[src/rtl/pc_fetch_unit.sv]
// Program counter and instruction-fetch sequencer for the RISC core.
// Latency: a fetch completes 2 cycles after entering FETCH at best (req, then ack); one bubble after reset.
// Backpressure: while decode holds ready_in low, the instruction stays registered and no new request is made.
//
// Ports:
//   clk, rst              - clock; synchronous active-high reset
//   next_pc               - next-PC mux output, loaded into pc when decode takes the instruction
//   pc_plus_4             - pc + 4, fed back to the next-PC mux as a candidate
//   flush, flush_pc       - redirect; beats everything except rst (ignored once halted)
//   halt                  - park after the current instruction is handed off
//   imem_req/addr/ack/rdata - instruction memory req/ack handshake
//   instr, instr_valid, ready_in - fetched instruction to decode, valid/ready
//   pc                    - address of the instruction in flight / on instr
//   halted, err           - parked flag; sticky error (1 = ack timeout, 2 = misaligned pc)
module pc_fetch_unit #(
    parameter logic [31:0] RESET_PC    = 32'h0000_0000,
    parameter int          ACK_TIMEOUT = 16
) (
    input  logic        clk,
    input  logic        rst,
    input  logic [31:0] next_pc,
    input  logic        flush,
    input  logic [31:0] flush_pc,
    input  logic        halt,
    output logic        imem_req,
    output logic [31:0] imem_addr,
    input  logic        imem_ack,
    input  logic [31:0] imem_rdata,
    output logic [31:0] instr,
    output logic        instr_valid,
    input  logic        ready_in,
    output logic [31:0] pc,
    output logic [31:0] pc_plus_4,
    output logic        halted,
    output logic [1:0]  err
);

    typedef enum logic [2:0] {
        S_IDLE   = 3'd0,
        S_FETCH  = 3'd1,
        S_HOLD   = 3'd2,
        S_DRAIN  = 3'd3,
        S_HALTED = 3'd4
    } state_t;

    localparam logic [1:0] ERR_NONE     = 2'd0;
    localparam logic [1:0] ERR_TIMEOUT  = 2'd1;
    localparam logic [1:0] ERR_MISALIGN = 2'd2;

    // Wait counter is 8 bits wide since ACK_TIMEOUT tops out at 255.
    localparam logic [7:0] WAIT_MAX  = 8'(ACK_TIMEOUT);
    localparam logic [7:0] WAIT_LAST = 8'(ACK_TIMEOUT - 1);

    state_t      state_q, state_d;
    logic [31:0] pc_q, pc_d;
    logic [31:0] instr_q, instr_d;
    logic        vld_q, vld_d;
    logic [1:0]  err_q, err_d;
    logic [7:0]  wait_q, wait_d;
    // Address of the request still outstanding after a flush out of FETCH.
    logic [31:0] drain_q, drain_d;

    logic        pc_load;
    logic [7:0]  wait_inc;
    logic        wait_expired;

    // Saturating increment; the counter never wraps back to zero.
    assign wait_inc     = (wait_q >= WAIT_MAX) ? wait_q : wait_q + 8'd1;
    // True when this no-ack cycle is the ACK_TIMEOUT-th one.
    assign wait_expired = (wait_q >= WAIT_LAST);

    always_comb begin
        state_d = state_q;
        pc_d    = pc_q;
        instr_d = instr_q;
        vld_d   = vld_q;
        err_d   = err_q;
        wait_d  = wait_q;
        drain_d = drain_q;
        pc_load = 1'b0;

        case (state_q)
            S_IDLE: begin
                if (flush) begin
                    pc_d    = flush_pc;
                    pc_load = 1'b1;
                    wait_d  = 8'd0;
                    state_d = S_FETCH;
                end else if (halt) begin
                    state_d = S_HALTED;
                end else begin
                    wait_d  = 8'd0;
                    state_d = S_FETCH;
                end
            end

            S_FETCH: begin
                if (flush) begin
                    pc_d    = flush_pc;
                    pc_load = 1'b1;
                    vld_d   = 1'b0;
                    wait_d  = 8'd0;
                    if (imem_ack) begin
                        // Returned word belongs to the old path; drop it and refetch.
                        state_d = S_FETCH;
                    end else begin
                        // Memory still owes us a response for the old address.
                        drain_d = pc_q;
                        state_d = S_DRAIN;
                    end
                end else if (imem_ack) begin
                    instr_d = imem_rdata;
                    vld_d   = 1'b1;
                    wait_d  = 8'd0;
                    state_d = S_HOLD;
                end else if (wait_expired) begin
                    err_d   = ERR_TIMEOUT;
                    state_d = S_HALTED;
                end else begin
                    wait_d  = wait_inc;
                end
            end

            S_HOLD: begin
                if (flush) begin
                    // The held instruction is discarded, not handed off.
                    pc_d    = flush_pc;
                    pc_load = 1'b1;
                    vld_d   = 1'b0;
                    wait_d  = 8'd0;
                    state_d = S_FETCH;
                end else if (ready_in) begin
                    pc_d    = next_pc;
                    pc_load = 1'b1;
                    vld_d   = 1'b0;
                    wait_d  = 8'd0;
                    state_d = halt ? S_HALTED : S_FETCH;
                end
            end

            S_DRAIN: begin
                if (flush) begin
                    pc_d    = flush_pc;
                    pc_load = 1'b1;
                end
                if (imem_ack) begin
                    wait_d  = 8'd0;
                    state_d = S_FETCH;
                end else if (flush) begin
                    // Redirect again while draining: keep waiting, keep counting.
                    wait_d  = wait_inc;
                end else if (wait_expired) begin
                    err_d   = ERR_TIMEOUT;
                    state_d = S_HALTED;
                end else begin
                    wait_d  = wait_inc;
                end
            end

            S_HALTED: begin
                state_d = S_HALTED;
            end

            default: begin
                state_d = S_IDLE;
            end
        endcase

        // Any misaligned pc load is still taken, but parks the unit.
        if (pc_load && (pc_d[1:0] != 2'b00)) begin
            err_d   = ERR_MISALIGN;
            state_d = S_HALTED;
        end

        if (state_d == S_HALTED) begin
            vld_d = 1'b0;
        end
    end

    always_ff @(posedge clk) begin
        if (rst) begin
            state_q <= S_IDLE;
            pc_q    <= RESET_PC;
            instr_q <= 32'h0000_0000;
            vld_q   <= 1'b0;
            err_q   <= ERR_NONE;
            wait_q  <= 8'd0;
            drain_q <= RESET_PC;
        end else begin
            state_q <= state_d;
            pc_q    <= pc_d;
            instr_q <= instr_d;
            vld_q   <= vld_d;
            err_q   <= err_d;
            wait_q  <= wait_d;
            drain_q <= drain_d;
        end
    end

    assign imem_req    = (state_q == S_FETCH) || (state_q == S_DRAIN);
    // DRAIN keeps presenting the old address until its ack arrives.
    assign imem_addr   = (state_q == S_DRAIN) ? drain_q : pc_q;
    assign instr       = instr_q;
    assign instr_valid = vld_q;
    assign pc          = pc_q;
    assign pc_plus_4   = pc_q + 32'd4;
    assign halted      = (state_q == S_HALTED);
    assign err         = err_q;

endmodule

[config.mk]
export PLATFORM = asap7
export DESIGN_NAME = pc_fetch_unit
export DESIGN_NICKNAME = d
export VERILOG_FILES = /design/src/rtl/pc_fetch_unit.sv
export SDC_FILE = /design/constraint.sdc
export NUM_CORES = 1
export LEC_CHECK = 0
export BUFFER_PORTS_ARGS = -buffer_cell BUFx3_ASAP7_75t_R
export CORE_MARGIN = 2
export CORE_UTILIZATION = 45
export CORNER = TC
export DETAILED_ROUTE_END_ITERATION = 8
export PLACE_DENSITY = 0.8
export SLEW_MARGIN = 20
export SYNTH_ARGS = -nofsm -noshare
export SYNTH_HDL_FRONTEND = slang
export SYNTH_SLANG_ARGS = --single-unit
export TNS_END_PERCENT = 5
[constraint.sdc]
# times in ps, capacitances in fF
create_clock -name clk -period 580 [get_ports clk]
set_input_delay 174 -clock clk [delete_from_list [all_inputs] [get_ports clk]]
set_output_delay 174 -clock clk [all_outputs]
set_load 3 [all_outputs]
==> metrics, run 1 <==
outcome=complete, no violations; ranking of synthesized cells by area=DFFHQNx1 (38%), OA211x2 (14%), NAND2x1 (7.3%); Power Density=4880 nW/µm²; post-route ant nets=0; Layout Nets=959; CTS sink cnt=110; Worst Setup SP=pc[4]; CP Max Fanout=8; fmax=1.75 GHz; Cell Rows=49; die span in y=between 15 and 20 µm; placed cell areas=103 µm²; Final period util=98.2%; largest area contributor in the netlist=DFFHQNx1; DP HPWL=1730 µm; Max IR drop VDD=1890 µV; Core Region=179 µm²; Slew @ Worst Pin=156 ps; Hold-fix buffers, CTS=0; worst-case clock buffer depth=2; die area=around 310 µm²; hold depth=1; # port buffers=234; final worst path period need=570 ps; ys async rst share=0%; clock tree from TritonCTS=done; syn_area_per_cell=0.128 µm²; most frequent cells in the layout=BUFx3 (255), DFFHQNx1 (110), OA211x2 (98); Num CTS Buffers=9; critical path class=reg -> out; #FFs+latches synth=110; Max-slew headroom=51.2%; DR WL/cell=2.40 µm; Area Overhead vs Synth=27.5%; initial DRC count=226; share of layout cells above drive strength 1=49.0%; vias in the first global route=6254; leakage power=108 nW; CTS root buffer=BUFx4; Worst setup EP type=output port; reg-to-reg slack, setup=about 220 ps; Detailed Route WL=2300 µm; Final Max Tran Viols=0; sequential fraction of the synthesis area=about 38%; worst hold start=wait_q[4]; All-Layer GR Usage=roughly 8.6%; placer congestion estimate=around 0.57; post-route cell area=about 110 µm²; grt ovf=0; Synth top area share=between 30% and 40%; worst path required time=406 ps; post-synth cell types=29; CP startpoint kind=flop; R2R cell count=7; start of the worst register-to-register path=state_q[1]; Final Hold Viols=0; Post-Syn Area=around 83 µm²; Starting Density=a little under half; Warnings, synthesis=1; TNS Setup=0 ps; RR Endpoint=pc[23]; clock slew seen by the registers of the worst setup and hold paths=roughly 32 ps; clock latency at the later pin of the worst-skew pair=69 ps; largest net degree at the start of global routing=66; Antenna diodes=0; Top-Level Pins=235; vias per inst=7.31; unrepaired setup endpoints after global routing=false; WHS Endpoint=wait_q[4]; final setup vio count=0; die width=around 18 µm; Clock Skew=6.41 ps; most common cell after layout, fill and taps aside=BUFx3; global-route wire length before repair=3420 µm; Critical Path AT=396 ps; Worst Hold Class=reg -> reg; DRC=0; cells after synthesis=650; Mapped Nets=752; Max Cap Viol=0; hold slack=52.3 ps; TritonRoute pass-1 iters=4; Final Util=59.3%; via count=roughly 7000; H-tree depth=3; total power draw=0.520 mW; Synth Flop Type=DFFHQNx1
critical path, stage by stage, from the launching register on:
cell,delay [ps]
DFFHQNx1,58
OR5x1,65
OR4x1,48
OR3x2,51
OR5x1,56
XNOR2x1,24
BUFx3,23
cell type report:
type | instances | area [µm²]
fillers | 919 | 72.9
multi-input cells | 399 | 43.4
flip-flops and latches | 110 | 32.1
repair buffers | 258 | 22.7
inverters | 79 | 3.47
well taps | 98 | 2.86
clock buffers | 10 | 1.12
clock inverters | 5 | 0.729
where the power goes:
part	switching, mW	leakage [nW]	internal (mW)	total, mW
clock network	0.0789	2.02	0.0412	0.120
registers	0.0122	24.4	0.240	0.253
logic	0.0723	81.2	0.0748	0.147
registers in the layout, indices dropped and copies added (netlist names):
register / cells
drain_q: 32
instr: 32
pc: 32
wait_q: 8
state_q: 3
err: 2
instr_valid: 1
cells in the mapped netlist, drive strengths merged (7+ instances only):
cell and n:
DFFHQN 110, OA211 98, INV 79, NAND2 70, BUF 62, AND3 36, AOI21 35, AO221 30
XNOR2 20, OR3 19, AO21 13, OR4 13, AND2 12, NOR2 10, OA21 9, OAI21 8
OR2 7
worst max-delay path by stage:
stage | slack [ps] | to | cells past startpoint
floorplan | 79 | pc_plus_4[31] | 6
global placement | 55 | pc_plus_4[31] | 6
detailed placement | 54 | pc_plus_4[31] | 6
CTS | 0.6 | pc_plus_4[31] | 6
global route | 0.9 | pc_plus_4[31] | 6
finish | 10 | pc_plus_4[31] | 6
through the flow:
step | worst slack [ps] | instances
5_1_grt | 0.893 | 959
2_1_floorplan | 79.1 | 650
3_3_place_gp | 54.8 | 931
4_1_cts | 0.632 | 956
6_report | 10.2 | 959
3_5_place_dp | 54.3 | 931
cell families after synthesis:
group | count (synthesis) | share of synthesized area, %
flip-flops | 110 | 38.4
AND/OR/NAND/NOR | 178 | 19.2
XOR/XNOR | 21 | 4.09
buffers and inverters | 141 | 9.59
AO/OA/AOI/OAI | 200 | 28.7
repair_timing:
action                     CTS  global route
setup buffers               10             3
gates cloned                 0             0
pin swaps                    3             2
setup endpoints to repair    7             3
gates resized for setup      1             0
per-layer routing:
layer | share of wire (%) | wire length [µm] | global-route usage (%)
M2 | 35 | 795 | 18.1
M3 | 42 | 956 | 15.2
M4 | 18 | 404 | 6.10
M5 | 6.1 | 141 | 3.35
M6 | 0 | 0 | 0
M7 | 0 | 0 | 0
Note: power is estimated with default switching activity, not from simulation.
==> run 2, diff against run 1 <==
==> constraint.sdc (replaced) <==
# times in ps, capacitances in fF
create_clock -name clk -period 650 [get_ports clk]
set_input_delay 195 -clock clk [delete_from_list [all_inputs] [get_ports clk]]
set_output_delay 195 -clock clk [all_outputs]
set_load 3 [all_outputs]
==> run 2 against run 1 <==
  * Die area is the same
  * Via count shrank 0.77%
  * Core utilization shrank 0.56 points
  * Register-to-register slack gained 5 ps
  * Non-clock buffer count shrank 17
  * Sequential cell count is the same
  * Routed wire length shrank 0.35%
  * Cell area shrank 0.95%
  * Hold slack gained 0.98 ps
  * Final cell count shrank 1.7%
  * Sequential power shrank 10%
  * Combinational power shrank 13%
  * Critical endpoint unchanged
  * Largest cell class unchanged
  * Largest power group unchanged
==> metrics, run 2 (synthesis gave the netlist of run 1 again) <==
critical path class=reg -> out; Cell Int Power=0.315 mW; outcome=complete, no violations; M3 Wirelength=971 µm; H-tree depth=3; Fillers=935; Max IR drop VDD=1470 µV; max layer used=M5; M4 wire length=424 µm; leakage power=roughly 100 nW; CTS root buffer=BUFx4; Max-slew headroom=30.9%; unrepaired setup endpoints after global routing=false; Worst Hold Class=reg -> reg; die span in y=17.6 µm; part of the power in combinational logic=27.5%; Final Max Tran Viols=0; start of the worst register-to-register path=state_q[1]; Cell Rows=49; Slew @ Worst Pin=between 200 and 250 ps; Final Hold Viols=0; Reg power frac=48.6%; vias per inst=7.38; Antenna diodes=0; fmax=1.59 GHz; post-cts sizing count=0; grt ovf=0; CP startpoint kind=flop; area of the multi-input gates=43.4 µm²; die area=310 µm²; final cell count without fillers=943; CTS sink cnt=110; vias in the first global route=6186; Hold-fix buffers, CTS=0; final worst path period need=~630 ps; Worst Setup SP=pc[2]; hold slack=53.3 ps; most common cell after layout, fill and taps aside=BUFx3; Layout Nets=942; All-Layer GR Usage=8.65%; Sw Ratio=32.4%; clock latency at the later pin of the worst-skew pair=69 ps; CP Max Fanout=8; worst hold start=wait_q[4]; Psw=0.151 mW; die width=17.6 µm; clock share of power=23.9%; worst-case clock buffer depth=2; placer congestion estimate=0.575; clock tree from TritonCTS=done; Routed M2 length=772 µm; initial DRC count=274; Clock Skew=6.25 ps; global-route wire length before repair=3430 µm; DP HPWL=1740 µm; TritonRoute pass-1 iters=5; share of layout cells above drive strength 1=47.9%; Power Density=4420 nW/µm²; DRC=0; post-route ant nets=0; Starting Density=46.5%; Final period util=96.9%; largest net degree at the start of global routing=66; Max Cap Viol=0; Critical Path AT=435 ps; worst path required time=455 ps; Core Region=179 µm²; Post-CTS Setup Repair Bufs=0; Detailed Route WL=2290 µm; FF+latch area=32.1 µm²; final setup vio count=0; # port buffers=234; # placed instances=927; TNS Setup=0 ps; Area Overhead vs Synth=26.3%; via count=6958; most frequent cells in the layout=BUFx3 (238), DFFHQNx1 (110), OA211x2 (98); Worst setup EP type=output port; DR WL/cell=between 2 and 2.5 µm; Top-Level Pins=235; Num CTS Buffers=9; clock slew seen by the registers of the worst setup and hold paths=between 30 and 40 ps
-- run 2: cell count changes in the layout (fill, tap and decap cells not counted), sizes merged --
cell     previous run  this run
BUF               268       251
INV                83        82
CKINVDC             1         3
-- run 2: layout make-up --
| class | count | area share [%] |
|---|---|---|
| clock buffers | 10 | 0.982 |
| clock inverters | 6 | 1.24 |
| inverters | 79 | 3.29 |
| multi-input cells | 399 | 41.2 |
| flip-flops and latches | 110 | 30.4 |
| well taps | 98 | 2.71 |
| repair buffers | 241 | 20.2 |
-- run 2: worst paths after layout --
check | cells past startpoint | to | slack [ps]
setup / recovery | 6 | pc_plus_4[31] | 20
hold / removal | 1 | wait_q[4] | 53
setup reg to reg | 6 | drain_q[31] | 222
hold reg to reg | 1 | wait_q[4] | 53
-- run 2: stage by stage --
step	area, µm²	worst slack (ps)	power, mW	util (%)
after floorplan	83.5	128	0.314	-
after global placement	103	105	0.364	57.5
after detailed placement	103	99.5	0.364	57.5
after CTS	105	17.5	0.468	58.8
after global routing	105	3.83	0.480	58.8
final	105	20.2	0.466	58.8
-- run 2: routing by layer --
| layer | track usage (%) | vias to the layer above |
|---|---|---|
| M6 | 0 | 0 |
| M1 | - | 2666 |
| M7 | 0 | - |
| M5 | 2.97 | 0 |
| M3 | 15.4 | 600 |
| M2 | 18.5 | 3568 |
| M4 | 5.77 | 124 |
-- run 2: power groups by stage --
stage | Sequential [mW] | Combinational [mW] | Clock [mW]
3_5_place_dp | 0.235 | 0.129 | 0
6_report | 0.227 | 0.128 | 0.111
2_1_floorplan | 0.232 | 0.0820 | 0
3_3_place_gp | 0.235 | 0.129 | 0
5_1_grt | 0.227 | 0.134 | 0.118
4_1_cts | 0.227 | 0.129 | 0.113
-- run 2: critical path: stages (launching register included) --
cell      delay (ps)
DFFHQNx1          76
OR5x1             65
OR4x1             56
OR3x1             59
OR5x1             60
XNOR2x1           24
BUFx3             22
==> run 3, diff against run 2 <==
--- a/config.mk
+++ b/config.mk
@@ -7,10 +7,10 @@
 export LEC_CHECK = 0
 export BUFFER_PORTS_ARGS = -buffer_cell BUFx3_ASAP7_75t_R
 export CORE_MARGIN = 2
-export CORE_UTILIZATION = 45
+export CORE_UTILIZATION = 29
 export CORNER = TC
 export DETAILED_ROUTE_END_ITERATION = 8
-export PLACE_DENSITY = 0.8
+export PLACE_DENSITY = 0.58
 export SLEW_MARGIN = 20
 export SYNTH_ARGS = -nofsm -noshare
 export SYNTH_HDL_FRONTEND = slang
==> run 3 against run 2 <==
  * Clock skew up 1.8 ps
  * Clock power grew 16%
  * Cell area up 1.2%
  * Routed wire length rose by 14%
  * Largest cell class unchanged
  * Largest power group unchanged
==> metrics, run 3 (synthesis gave the netlist of run 1 again) <==
worst path required time=455 ps; Final Util=roughly 38%; Post-CTS Setup Repair Bufs=0; Critical Path AT=436 ps; Worst Setup SP=pc[2]; critical path class=reg -> out; final setup vio count=0; post-route ant nets=0; CP endpoint=pc_plus_4[31]; leakage power=106 nW; CP Max Fanout=8; Worst setup EP type=output port; Final Max Tran Viols=0; CTS sink cnt=110; Max-slew headroom=50.7%; via count=6977; Psw=0.157 mW; Clock Skew=8.02 ps; Detailed Route WL=2600 µm; Reg power frac=46.8%; die span in y=between 20 and 25 µm; Cell Rows=62; post-cts sizing count=0; die width=21.0 µm; Sw Ratio=32.4%; Power Density=4540 nW/µm²; Final period util=between 90 and 100%; fmax=approximately 1.6 GHz; die area=440 µm²; Max IR drop VDD=1360 µV; Core Region=~280 µm²; vias per inst=7.19; clock slew seen by the registers of the worst setup and hold paths=34 ps; Layout Nets=944; part of the power in combinational logic=26.6%; TritonRoute pass-1 iters=4; placer congestion estimate=0.550; clock latency at the later pin of the worst-skew pair=72 ps; worst-case clock buffer depth=2; Setup WS post-layout=between 15 and 20 ps; outcome=complete, no violations; start of the worst register-to-register path=state_q[1]; Top-Level Pins=235; DR WL/cell=2.68 µm; Place WS=97.9 ps; DRC=0; Hold-fix buffers, CTS=0; Starting Density=29.5%; DP HPWL=1920 µm; grt ovf=0; final worst path period need=631 ps; Worst Hold Class=reg -> reg; Area Overhead vs Synth=27.8%; global-route wire length before repair=3770 µm; unrepaired setup endpoints after global routing=false; Max Cap Viol=0; RR Endpoint=pc[12]; CP startpoint kind=flop; TNS Setup=0 ps; Slew @ Worst Pin=158 ps; # port buffers=roughly 230; share of layout cells above drive strength 1=48.1%; clock tree from TritonCTS=done; H-tree depth=3; largest net degree at the start of global routing=between 60 and 70; R2R cell count=7; vias in the first global route=a little over 6000; CTS root buffer=BUFx4; Final Hold Viols=0; most frequent cells in the layout=BUFx3 (240), DFFHQNx1 (110), OA211x2 (98); reg-to-reg slack, setup=295 ps; clock share of power=26.7%; Cell Int Power=roughly 0.33 mW; initial DRC count=166; Antenna diodes=0; most common cell after layout, fill and taps aside=BUFx3; All-Layer GR Usage=roughly 6.9%; Num CTS Buffers=9
run 3: cell type report:
cell class	count	area, µm²
Tap cell	124	3.62
Inverter	79	3.47
Sequential cell	110	32.1
Multi-Input combinational cell	399	43.4
Timing Repair Buffer	243	21.4
Clock buffer	10	1.36
Clock inverter	6	1.33
Fill cell	1393	176
run 3: worst max-delay path, cell delays in order, from the launching register on:
cell	delay [ps]
DFFHQNx1	76
OR5x1	67
OR4x1	56
OR3x1	58
OR5x1	60
XNOR2x1	24
BUFx3	22
run 3: through the flow:
stage | power [mW] | instances | instance area, µm² | hold WS [ps]
2_1_floorplan | 0.314 | 650 | 83.5 | 50.9
3_3_place_gp | 0.366 | 955 | 104 | 53.3
3_5_place_dp | 0.366 | 955 | 104 | 53.7
4_1_cts | 0.489 | 971 | 107 | 53.0
5_1_grt | 0.501 | 971 | 107 | 54.9
6_report | 0.485 | 971 | 107 | 53.7
run 3: how the worst min path moves through the flow:
| stage | from | end | slack [ps] | cells after the start |
|---|---|---|---|---|
| floorplan | wait_q[4] | wait_q[4] | 51 | 1 |
| global placement | wait_q[4] | wait_q[4] | 53 | 1 |
| detailed placement | wait_q[4] | wait_q[4] | 54 | 1 |
| CTS | wait_q[4] | wait_q[4] | 53 | 1 |
| global route | wait_q[5] | wait_q[5] | 55 | 1 |
| finish | wait_q[4] | wait_q[4] | 54 | 1 |
run 3: power groups by stage:
stage / Sequential (mW) / Clock [mW] / Combinational [mW]
floorplan: 0.232 / 0 / 0.0820
global route: 0.227 / 0.138 / 0.135
finish: 0.227 / 0.129 / 0.129
detailed placement: 0.236 / 0 / 0.130
CTS: 0.227 / 0.132 / 0.131
global placement: 0.236 / 0 / 0.131
run 3: routing by layer:
layer	up-vias	routed length, µm	part of all wire, %	track usage, %
M4	137	322	12	3.59
M6	0	0	0	0
M3	485	1100	42	12.1
M5	0	167	6.4	2.73
M2	3685	1010	39	15.7
M7	-	0	0	0
M1	2670	-	-	-
